`src/rtl/slave_rx_port_p.sv`:
```
// Serial receive port for bus slaves: LSB-first address/data deserialiser with write and read bursts.
// Optional even-parity bit after write data when PARITY_EN is defined; otherwise parity_err is tied low.
module slave_rx_port_p #(
    parameter int ADDR_W  = 12,
    parameter int DATA_W  = 8,
    parameter int BURST_W = 12,
    parameter int RD_GAP  = 8
) (
    input  logic               clk,
    input  logic               reset,
    input  logic               rx_addr,
    input  logic               rx_data,
    input  logic               master_valid,
    input  logic               master_ready,
    input  logic               write_en,
    input  logic               read_en,
    input  logic               burst_en,
    input  logic [BURST_W-1:0] burst_len,
    output logic               slave_ready,
    output logic [ADDR_W-1:0]  addr_out,
    output logic [DATA_W-1:0]  data_out,
    output logic               rx_done,
    output logic               wr_beat,
    output logic [BURST_W-1:0] burst_count,
    output logic               parity_err
);

`ifdef PARITY_EN
    localparam int PAR_W = 1;
`else
    localparam int PAR_W = 0;
`endif
    localparam int DS_BITS = DATA_W + PAR_W;
    localparam int WR_BITS = (ADDR_W > DS_BITS) ? ADDR_W : DS_BITS;
    localparam int MAX_CNT = (WR_BITS > RD_GAP) ? WR_BITS : RD_GAP;
    localparam int CNT_W   = $clog2(MAX_CNT + 1);

    typedef enum logic [2:0] {IDLE, SHIFT, BEAT, WAIT_HS, DSHIFT, RGAP} state_t;

    state_t             state;
    logic               is_wr;
    logic               is_burst;
    logic [BURST_W-1:0] len_q;
    logic [CNT_W-1:0]   bit_cnt;
    logic               hs_start;
    logic               hs_beat;

    // Valid/ready: a transfer happens on a clock edge where master_valid and slave_ready are both 1.
    // A start handshake with neither write_en nor read_en carries no transaction and is ignored.
    assign hs_beat  = master_valid & slave_ready;
    assign hs_start = hs_beat & (write_en | read_en);

    always_ff @(posedge clk) begin
        if (reset) begin
            state       <= IDLE;
            slave_ready <= 1'b0;
            addr_out    <= '0;
            data_out    <= '0;
            rx_done     <= 1'b0;
            wr_beat     <= 1'b0;
            burst_count <= '0;
            parity_err  <= 1'b0;
            is_wr       <= 1'b0;
            is_burst    <= 1'b0;
            len_q       <= '0;
            bit_cnt     <= '0;
        end else begin
            rx_done     <= 1'b0;
            wr_beat     <= 1'b0;
            slave_ready <= (state == IDLE) || (state == WAIT_HS);
            case (state)
                IDLE: begin
                    if (hs_start) begin
                        is_wr       <= write_en;
                        is_burst    <= burst_en;
                        len_q       <= burst_len;
                        burst_count <= '0;
                        parity_err  <= 1'b0;
                        bit_cnt     <= '0;
                        state       <= SHIFT;
                    end
                end
                SHIFT: begin
                    for (int i = 0; i < ADDR_W; i++)
                        if (bit_cnt == CNT_W'(i)) addr_out[i] <= rx_addr;
                    if (is_wr)
                        for (int i = 0; i < DATA_W; i++)
                            if (bit_cnt == CNT_W'(i)) data_out[i] <= rx_data;
`ifdef PARITY_EN
                    if (is_wr && bit_cnt == CNT_W'(DATA_W) && (rx_data != ^data_out))
                        parity_err <= 1'b1;
`endif
                    if (bit_cnt == (is_wr ? CNT_W'(WR_BITS - 1) : CNT_W'(ADDR_W - 1))) begin
                        rx_done <= 1'b1;
                        wr_beat <= is_wr;
                        bit_cnt <= '0;
                        state   <= BEAT;
                    end else begin
                        bit_cnt <= bit_cnt + 1'b1;
                    end
                end
                BEAT: begin
                    bit_cnt <= '0;
                    if (!is_burst || burst_count == len_q) state <= IDLE;
                    else if (is_wr)                         state <= WAIT_HS;
                    else                                    state <= RGAP;
                end
                WAIT_HS: begin
                    if (hs_beat) begin
                        bit_cnt <= '0;
                        state   <= DSHIFT;
                    end
                end
                DSHIFT: begin
                    for (int i = 0; i < DATA_W; i++)
                        if (bit_cnt == CNT_W'(i)) data_out[i] <= rx_data;
`ifdef PARITY_EN
                    if (bit_cnt == CNT_W'(DATA_W) && (rx_data != ^data_out))
                        parity_err <= 1'b1;
`endif
                    if (bit_cnt == CNT_W'(DS_BITS - 1)) begin
                        addr_out    <= addr_out + 1'b1;
                        burst_count <= burst_count + 1'b1;
                        rx_done     <= 1'b1;
                        wr_beat     <= 1'b1;
                        bit_cnt     <= '0;
                        state       <= BEAT;
                    end else begin
                        bit_cnt <= bit_cnt + 1'b1;
                    end
                end
                RGAP: begin
                    // Fixed gap first, then hold until the master can take the beat.
                    if (bit_cnt != CNT_W'(RD_GAP)) begin
                        bit_cnt <= bit_cnt + 1'b1;
                    end else if (master_ready) begin
                        addr_out    <= addr_out + 1'b1;
                        burst_count <= burst_count + 1'b1;
                        rx_done     <= 1'b1;
                        bit_cnt     <= '0;
                        state       <= BEAT;
                    end
                end
                default: state <= IDLE;
            endcase
        end
    end

endmodule

```
`config.mk`:
```
export PLATFORM = ihp-sg13g2
export DESIGN_NAME = slave_rx_port_p
export DESIGN_NICKNAME = d
export VERILOG_FILES = /design/src/rtl/slave_rx_port_p.sv
export SDC_FILE = /design/constraint.sdc
export NUM_CORES = 1
export LEC_CHECK = 0
export BUFFER_PORTS_ARGS = -buffer_cell sg13g2_buf_2
export CAP_MARGIN = 10
export CORE_AREA = 18 18 111 160
export DETAILED_ROUTE_END_ITERATION = 7
export DIE_AREA = 0 0 129 178
export PLACE_DENSITY_LB_ADDON = 0.15
export SYNTH_ARGS = -nofsm -noshare
export SYNTH_HDL_FRONTEND = slang
export SYNTH_SLANG_ARGS = --single-unit
```
`constraint.sdc`:
```
create_clock -name clk -period 2.4 [get_ports clk]
set_input_delay 0.24 -clock clk [delete_from_list [all_inputs] [get_ports clk]]
set_output_delay 0.24 -clock clk [all_outputs]
set_load 0.03 [all_outputs]
```
# After elaboration in Yosys (flattened, before gate mapping)
# Index checks and enable logic that the tools add are counted.
dict set report word_totals {
  out_inout_bits 36
  input_bits 21
  reg_bits 56
  elab_cells 145
}
dict set report op_classes {
  eq_ne 37
  bitwise_logic 3
  add_sub_neg 3
  n_reduce_logical 26
  n_mux 54
}
# cell count
set op_table {}
lappend op_table {{12-bit two-way mux} 7}
lappend op_table {{12-bit one-hot mux with 3 select lines} 2}
lappend op_table {{5-bit AND reduction} 13}
lappend op_table {{2-bit inequality test (second input constant)} 18}
lappend op_table {{1-bit two-way mux} 25}
lappend op_table {{12-bit by 1-bit adder with 12-bit output (second input constant)} 2}
lappend op_table {{3-bit two-way mux} 8}
lappend op_table {{4-bit two-way mux} 6}
lappend op_table {{4-bit one-hot mux with 6 select lines} 1}
lappend op_table {{3-bit one-hot mux with 6 select lines} 1}
lappend op_table {{4-bit by 3-bit equality test with 1-bit output (second input constant)} 4}
lappend op_table {{4-bit equality test (second input constant)} 4}
lappend op_table {{8-bit one-hot mux with 2 select lines} 1}
lappend op_table {{12-bit equality test} 1}
lappend op_table {{4-bit by 2-bit equality test with 1-bit output (second input constant)} 2}
lappend op_table {{8-bit two-way mux} 1}
lappend op_table {{3-bit by 2-bit equality test with 1-bit output (second input constant)} 2}
lappend op_table {{3-bit equality test (second input constant)} 2}
lappend op_table {{6-bit AND reduction} 1}
lappend op_table {{3-bit nonzero test} 2}
lappend op_table {{6-bit nonzero test} 1}
lappend op_table {{4-bit by 1-bit adder with 4-bit output (second input constant)} 1}
lappend op_table {{4-bit by 1-bit equality test with 1-bit output (second input constant)} 1}
lappend op_table {{4-bit logical NOT} 1}
lappend op_table {{13 further kinds} 16}

# Longest topological paths before layout
# Gate-level depths: netlist of run 1.
dict set report depth {
  depth_word 4
  ltp_mapped 8
}

# Least setup slack after synthesis of run 1
# No wires, ideal clock.
dict set report synth_path {
  path_kind {register to register}
  startpoint {reg addr_out[0]}
  endpoint {reg addr_out[7]}
  stages_incl_launch_ff 9
  path_buffers 3
  setup_ps 117
  arrival_time_ps 1107
  slack_ps 1176
  t_required_ps 2283
  cell_sequence {dfrbpq_1 > buf_2 > and4_1 > buf_2 > nand3_1 > buf_2 > nand2b_1 > a221oi_1 > a21o_1}
}
dict set report synth_via {
  elab_chain_cells 4
  elab_cells_between_ends 5
  classes_between {1 x add/sub; 4 x mux}
}
# item line
set synth_lines {}
lappend synth_lines {{start: declaration} 20} ;# output logic [ADDR_W-1:0] addr_out,
lappend synth_lines {{start signal: indexed assignment} 85} ;# if (bit_cnt == CNT_W'(i)) addr_out[i] <= rx_addr;
lappend synth_lines {{start signal: assignment} 122} ;# addr_out <= addr_out + 1'b1;
lappend synth_lines {{start signal: assignment} 137} ;# addr_out <= addr_out + 1'b1;
lappend synth_lines {{12-bit by 1-bit adder with 12-bit output *} {122, 137}}
lappend synth_lines {{12-bit two-way mux} 136} ;# end else if (master_ready) begin
lappend synth_lines {{12-bit two-way mux} 134} ;# if (bit_cnt != CNT_W'(RD_GAP)) begin
lappend synth_lines {{12-bit one-hot mux with 3 select lines *} 71} ;# case (state)
# Mark *: on every way between the ends. The rest lies on a longest branch, timed or not. The select of a mux whose other input is x is not followed.
# A chain may end at the register's enable or synchronous reset.

# Worst setup path in the final report of run 1
dict set report layout_path {
  startpoint {reg state[0]}
  endpoint {reg addr_out[6]}
}
dict set report layout_via {
  elab_chain_cells 3
  elab_cells_between_ends 10
  classes_between {7 x eq/ne; 1 x mux; 2 x reduce/logical}
}
# item line
set layout_lines {}
lappend layout_lines {{start: declaration} 40} ;# state_t state;
lappend layout_lines {{start signal: assignment} 55} ;# state <= IDLE;
lappend layout_lines {{start signal: assignment} 80} ;# state <= SHIFT;
lappend layout_lines {{start signal: assignment} 97} ;# state <= BEAT;
lappend layout_lines {{3-bit by 1-bit equality test with 1-bit output / 3-bit equality test (equally long branches)} 71}
lappend layout_lines {{2-bit inequality test (no line) / 3-bit nonzero test (equally long branches)} n/a}
lappend layout_lines {{5-bit AND reduction (no line)} n/a}
# Parallel ways exist; a longest one is shown, timed or not.

==> run summary, run 1 <==
CLOCK NETWORK
------------------------------------------------------------------------------------
Clk Tree Root Cell .................................................... sg13g2_buf_8
Post-cts resize count .................................................            0
# H-tree levels .......................................................            3
Number of CTS-inserted buffers ........................................            9
Buffer count from post-CTS setup fixing ...............................            0
Clock sinks ...........................................................           56
Clock-pin slew on the worst setup and hold paths ......................      0.03 ns
Worst-Skew Late Latency ...............................................      0.18 ns
CTS Buffer Depth ......................................................            2
CTS tree ..............................................................         done
Number of buffers inserted for hold repair after clock tree synthesis .            0

TIMING
------------------------------------------------------------------------------------
Number of slew-limit violations in the final report ...................            0
Setup TNS .............................................................         0 ns
Layout Skew ...........................................................   0.00763 ns
Final Worst Setup Slack ...............................................     0.735 ns
Pins over their fanout limit ..........................................            0
Maximum frequency from static timing analysis .........................    0.601 GHz
Least-Margin Pin Slew .................................................     0.401 ns
Setup repair after global routing missed its margin ...................           no
Headroom to the max-slew limit ........................................        84.0%
Endpoints failing hold ................................................            0
Tmin final ............................................................      1.67 ns
Total of endpoints with negative setup slack in the final report ......            0
Final period util .....................................................        69.4%

PWR
------------------------------------------------------------------------------------
Static Leakage ........................................................       342 nW
Total power density per cell area .....................................  334 mW/mm^2
IR Drop Worst-Case VDD ................................................      2.53 mV

GLOBAL ROUTE
------------------------------------------------------------------------------------
Pin count of the biggest net entering global routing ..................            9
Overall fraction of global-route tracks in use ........................        8.89%
Via count of the first global-routing pass ............................        3,489
Metal2 track demand over resource in global routing ...................        25.2%
Number of antenna violations at the first check in global routing .....            0
Most used routing layer ...............................................       Metal2
Metal3 track demand over resource .....................................        11.0%
Grt Metal4 use ........................................................        1.01%
Global route overflow .................................................            0
Global-route wire length before repair ................................ 22,700 microns

RUN
------------------------------------------------------------------------------------
Max-capacitance violation count .......................................            0

DIE
------------------------------------------------------------------------------------
Tap cell count ........................................................            0
Floorplan die height ..................................................  178 microns
Die extent in x .......................................................  129 microns
Num rows ..............................................................           37
Starting density of the core ..........................................        53.5%
Core area ............................................................. 0.0130 sq mm
Area of the die ....................................................... 0.0230 sq mm
Io pins ...............................................................           57

WORST SETUP PATH
------------------------------------------------------------------------------------
Critical path endpoint category .......................................         flop
Worst r2r src .........................................................     state[0]
Crit path DAT .........................................................      1.73 ns
Critical path launch point type .......................................         flop
Largest delay share family, worst path ................................ simple AND/OR/NAND/NOR gates
Critical path required time ...........................................      2.46 ns
Critical-path cell list ............................................... buf_2, buf_1, nand2b_1, nor4_1, nand3_1, a221oi_1, a21o_1
Slowest CP cell ....................................................... sg13g2_nor4_1
Maximum single-stage delay on the critical path .......................      0.30 ns
Worst Path Buf+Inv ....................................................            2
Endpoint of the lowest-slack register-to-register path ................  addr_out[6]
Register-to-register setup slack ......................................      0.73 ns
Worst setup path class ................................................   reg -> reg
Reg2Reg Depth .........................................................            7
Highest fanout seen on the critical path ..............................            8

PLACE
------------------------------------------------------------------------------------
Final HPWL from detailed placement .................................... 11,800 microns
RD Place Congestion ...................................................        0.471
Port Buffers ..........................................................           55
Setup Slack @ Placement ...............................................     0.741 ns

SYNTH
------------------------------------------------------------------------------------
Library cell with the largest summed area after synthesis ............. sg13g2_dfrbpq_1
Synth warnings ........................................................            1
Area share of the leading cell type in the synthesized netlist ........        39.6%
Synth Area per Inst ...................................................   14.4 sq um
Ys flop type .......................................................... sg13g2_dfrbpq_1
Fraction of the yosys area taken by sequential cells ..................        39.6%
Number of distinct library cells after synthesis ......................           37
Ranking of synthesized cells by area .................................. sg13g2_dfrbpq_1, sg13g2_nand2_1, sg13g2_a21oi_1, sg13g2_nand3_1, sg13g2_o21ai_1
Area of the mapped netlist ............................................ 0.00693 sq mm
Register bit count reported by yosys ..................................           56
Post-synthesis instance total .........................................          480

DRT
------------------------------------------------------------------------------------
Final wirelength ...................................................... 14,600 microns
Vias ..................................................................        3,672
Starting DRC count in detailed routing ................................          305
Vias/cell .............................................................         6.23
Number of DRC violations after detailed routing .......................            0
Routed wire per std cell .............................................. 24.7 microns
ANT nets after route ..................................................            0
Length of the first detailed-routing pass in iterations ...............            4

MIN PATH
------------------------------------------------------------------------------------
Hold path depth .......................................................            3
Kind of path behind the tightest hold check ...........................    in -> reg
Startpoint of the lowest-slack hold path .............................. burst_len[4]
Hold Crit Endpoint ....................................................     len_q[4]

FINISH
------------------------------------------------------------------------------------
Layout overhead on the synthesized area ...............................        12.6%
Proportion of layout cells with a drive suffix above 1 ................        12.2%
Final cell utilization of the core ....................................        60.3%
Antenna Diode Count ...................................................            0
Number of nets in the layout ..........................................          612
Number of inserted filler cells in the final layout ...................          779

OUTCOME
------------------------------------------------------------------------------------
Run status ............................................................ finished clean

-- cells by family after synthesis --
group           synth area share (%)
simple gates                    30.6
compound gates                  15.0
xor+xnor                        2.72
mux                             3.66
buf+inv                         8.24
other cells                    0.209
flops                           39.6
-- power by group --
group	internal [mW]	total, mW	switching [mW]
Clock	0.276	0.499	0.223
Combinational	0.231	0.690	0.459
Sequential	1.36	1.42	0.0533
-- layout make-up --
class                   count  area (sq um)  area share (%)
clock buffers               9           212            2.72
inverters                  15          81.6            1.05
multi-input cells         362          3610            46.2
flip-flops and latches     56          2740            35.1
tie cells                  57           414            5.30
repair buffers             90           755            9.66
-- flip-flops by register name, summed over array words and instances (netlist names), 3 cells and up --
| register | flops |
|---|---|
| addr_out | 12 |
| bit_cnt | 4 |
| burst_count | 12 |
| data_out | 8 |
| len_q | 12 |
| state | 3 |
-- through the flow --
step                power [mW]  instance area (sq um)  cells  hold WS, ns
floorplan                 1.98                   7330    535        0.285
global placement          2.10                   7600    580        0.293
detailed placement        2.11                   7600    580        0.300
CTS                       2.61                   7810    589        0.219
global route              2.73                   7810    589        0.206
finish                    2.61                   7810    589        0.225
-- cells in the mapped netlist (2+ instances only) --
cell	instances
sg13g2_dfrbpq_1	56
sg13g2_nand2_1	54
sg13g2_a21oi_1	42
sg13g2_nand3_1	41
sg13g2_o21ai_1	30
sg13g2_nor2_1	28
sg13g2_buf_1	21
sg13g2_nand4_1	21
sg13g2_and2_1	20
sg13g2_nand2b_1	17
sg13g2_inv_1	15
sg13g2_mux2_1	14
sg13g2_a21o_1	12
sg13g2_a221oi_1	12
sg13g2_buf_2	12
sg13g2_xor2_1	12
sg13g2_nor2b_1	9
sg13g2_and3_1	7
sg13g2_nor4_1	7
sg13g2_or2_1	7
sg13g2_buf_4	6
sg13g2_buf_8	6
sg13g2_nor3_1	6
sg13g2_or3_1	5
sg13g2_a22oi_1	4
sg13g2_nand3b_1	3
sg13g2_and4_1	2
sg13g2_nor2_2	2
-- layer usage --
layer	vias up	routed length (microns)
Metal1	1883	-
Metal2	1609	8120
Metal3	180	5300
Metal4	0	1140
Metal5	-	0
-- how the worst max path moves through the flow --
| stage | start | to | depth (start not counted) |
|---|---|---|---|
| global route | state[0] | addr_out[6] | 7 |
| finish | state[0] | addr_out[6] | 7 |
| global placement | state[0] | addr_out[6] | 7 |
| CTS | state[0] | addr_out[6] | 7 |
| floorplan | addr_out[0] | addr_out[7] | 8 |
| detailed placement | state[0] | addr_out[6] | 7 |
-- tightest hold or removal path: stages --
cell	delay (ns)
sg13g2_buf_2	0.06
sg13g2_nand2_1	0.03
sg13g2_a21oi_1	0.05
-- layout by cell type, fill, tap and decap left out, drive strengths merged --
cell	n
a221oi	12
a21oi	43
nand4	21
nand3b	3
nand3	41
xnor2	1
nand2b	17
nor2	30
nor3	7
or2	7
tiehi	56
and3	7
o21ai	30
buf	99
and2	20
xor2	12
inv	15
a21o	12
nor2b	10
mux2	14
or3	5
a22oi	4
nand2	55
dfrbpq	56
tielo	1
or4	1
and4	2
nor4	8
No activity file was read; power rests on OpenSTA's default activity.
==> run 2: changes to the inputs <==
Settings changed: CORE_AREA 18 18 111 160 to 18 18 113 163, DIE_AREA 0 0 129 178 to 0 0 131 181.
Clock period 2.4 ns to 1.37 ns, I/O delays scaled along.
==> run summary, run 2 (same netlist as run 1, synthesis figures left out) <==
OUTCOME
-------------------------------------------------------------------------------------
Run status ............................................................. finished clean

WORST SETUP PATH
-------------------------------------------------------------------------------------
Worst r2r src ..........................................................     state[2]
Critical-path cell list ................................................ buf_1, nor2b_2, nand2b_1, a21oi_1, a21oi_1, a221oi_1
Critical path endpoint .................................................     state[1]
Maximum single-stage delay on the critical path ........................      0.22 ns   -0.08 ns
Critical path launch point type ........................................         flop
Critical path endpoint category ........................................         flop
Reg2Reg Depth ..........................................................            6   -1
Crit path DAT ..........................................................      1.30 ns   -0.43 ns
Highest fanout seen on the critical path ...............................            7   -1
Worst setup path class .................................................   reg -> reg
Most repeated library cell on the critical path ........................ sg13g2_a21oi_1
Critical path required time ............................................      1.39 ns   -1.07 ns
Largest delay share family, worst path ................................. compound AO/OA/AOI/OAI gates
Start point of the critical path .......................................     state[2]
Slowest CP cell ........................................................ sg13g2_dfrbpq_1
Endpoint of the lowest-slack register-to-register path .................     state[1]
Register-to-register setup slack .......................................      0.09 ns   -0.64 ns
Worst Path Buf+Inv .....................................................            1   -1
Stages on worst setup path .............................................            6   -1

DRT
-------------------------------------------------------------------------------------
Number of DRC violations after detailed routing ........................            0   unchanged
Final wirelength ....................................................... 15,500 microns   +6.2%
ANT nets after route ...................................................            0   unchanged
Starting DRC count in detailed routing .................................          346   +13%
Vias ...................................................................        3,888   +5.9%
Routed wire per std cell ............................................... 24.7 microns   -0.28%
Length of the first detailed-routing pass in iterations ................            4   unchanged
Vias/cell ..............................................................         6.20   -0.53%

FINISH
-------------------------------------------------------------------------------------
Antenna Diode Count ....................................................            0   unchanged
Final non-filler cell area ............................................. 0.00816 sq mm   +4.5%
Number of nets in the layout ...........................................          650   +6.2%
Proportion of layout cells with a drive suffix above 1 .................        13.7%   +1.5 points
Top library cells by usage in the layout, fill and taps aside .......... sg13g2_buf_2, sg13g2_buf_1, sg13g2_dfrbpq_1, sg13g2_tiehi, sg13g2_nand2_1
Layout overhead on the synthesized area ................................        17.7%
Leading registers by flop count ........................................ addr_out x12, burst_count x12, len_q x12
Most frequent standard cell in the layout excluding fill and tap cells . sg13g2_buf_2

TIMING
-------------------------------------------------------------------------------------
Total of endpoints with negative setup slack in the final report .......            0   unchanged
Setup TNS ..............................................................         0 ns   unchanged
Tmin final .............................................................      1.28 ns   -0.386 ns
Least-Margin Pin Slew ..................................................     0.249 ns   -0.151 ns
Maximum frequency from static timing analysis ..........................    0.782 GHz   +30%
Endpoints failing hold .................................................            0   unchanged
Final period util ......................................................        93.3%   +24 points
Pins over their fanout limit ...........................................            0   unchanged
Layout Skew ............................................................   0.00490 ns   -0.00273 ns
Number of slew-limit violations in the final report ....................            0   unchanged
Setup repair after global routing missed its margin ....................           no
Headroom to the max-slew limit .........................................        90.1%   +6.0 points

DIE
-------------------------------------------------------------------------------------
Floorplan die height ...................................................  181 microns   +1.7%
Die extent in x ........................................................  131 microns   +1.6%
Io pins ................................................................           57   unchanged
Tap cell count .........................................................            0   unchanged
Area of the die ........................................................ 0.0237 sq mm   +3.3%
Num rows ...............................................................           38   +2.7%
Core area .............................................................. 0.0136 sq mm   +4.8%
Starting density of the core ...........................................        51.1%   -2.5 points

CLOCK NETWORK
-------------------------------------------------------------------------------------
CTS tree ...............................................................         done
CTS Buffer Depth .......................................................            2   unchanged
Worst-Skew Late Latency ................................................      0.18 ns   about the same
Clock-pin slew on the worst setup and hold paths .......................      0.03 ns   about the same
Number of buffers inserted for hold repair after clock tree synthesis ..            0   unchanged
Clk Tree Root Cell ..................................................... sg13g2_buf_8
# H-tree levels ........................................................            3   unchanged
Number of CTS-inserted buffers .........................................            9   unchanged
Clock sinks ............................................................           56   unchanged

PWR
-------------------------------------------------------------------------------------
Total power density per cell area ......................................  575 mW/mm^2   +72%
IR Drop Worst-Case VDD .................................................      8.51 mV   +240%
Static Leakage .........................................................       363 nW   +6.1%

MIN PATH
-------------------------------------------------------------------------------------
Kind of path behind the tightest hold check ............................    in -> reg

PLACE
-------------------------------------------------------------------------------------
RD Place Congestion ....................................................        0.479   +1.7%
Final HPWL from detailed placement ..................................... 12,600 microns   +6.5%
Port Buffers ...........................................................           55   unchanged
DP Area ................................................................ 0.00789 sq mm   +3.9%

GLOBAL ROUTE
-------------------------------------------------------------------------------------
Number of antenna violations at the first check in global routing ......            0   unchanged
Overall fraction of global-route tracks in use .........................        9.23%   +0.34 points
Global-route wire length before repair ................................. 24,600 microns   +8.7%
Via count of the first global-routing pass .............................        3,744   +7.3%
Global route overflow ..................................................            0   unchanged
Pin count of the biggest net entering global routing ...................            9   unchanged

RUN
-------------------------------------------------------------------------------------
Max-capacitance violation count ........................................            0   unchanged

## run 2: cell count changes in the layout (fill, tap and decap cells not counted), sizes merged
cell,change
buf,+38
## run 2: worst min-delay path, stage by stage
cell and delay [ns]:
sg13g2_buf_2 0.06, sg13g2_nand2_1 0.03, sg13g2_a21oi_1 0.05
## run 2: timing repair
item / in CTS / in global routing
setup buffers: 0 / 3
gates resized for setup: 0 / 6
setup endpoints to repair: 0 / 22
## run 2: layout make-up
class                           instances  area, sq um
Tie cell                               57          414
Sequential cell                        56         2740
Timing Repair Buffer                  128         1090
Multi-Input combinational cell        362         3620
Fill cell                             795         5420
Clock buffer                            9          212
Inverter                               15         81.6
## run 2: where the power goes
part,total (mW),internal (mW),switching (mW)
Clock,0.879,0.484,0.394
Combinational,1.35,0.478,0.872
Sequential,2.47,2.39,0.0782
## run 2: layer usage
metal   vias up  routed length, microns  GRT usage, %
Metal5        -                       0             0
Metal1     1961                       -             -
Metal4        0                    1050         0.889
Metal3      161                    5480          11.3
Metal2     1766                    8930          26.9
## run 2: worst min-delay path by stage
stage,slack (ns),start,cells past startpoint,endpoint
after global routing,0.12,burst_len[1],3,len_q[1]
after global placement,0.29,data_out[7],2,data_out[7]
after floorplan,0.24,burst_en,2,is_burst
final,0.13,burst_len[10],3,len_q[10]
after CTS,0.12,burst_len[10],3,len_q[10]
after detailed placement,0.30,data_out[3],2,data_out[3]
## run 2: metrics by stage
stage                     hold slack (ns)  setup slack, ns  utilization (%)  cells  power [mW]
after floorplan                     0.243            0.146                -    535        3.47
after global placement              0.291           0.0602             58.1    615        3.76
after detailed placement            0.301           0.0678             58.1    615        3.78
after CTS                           0.117           0.0552             59.7    624        4.67
after global routing                0.117         0.000181             60.1    627        4.93
final                               0.128           0.0912             60.1    627        4.70
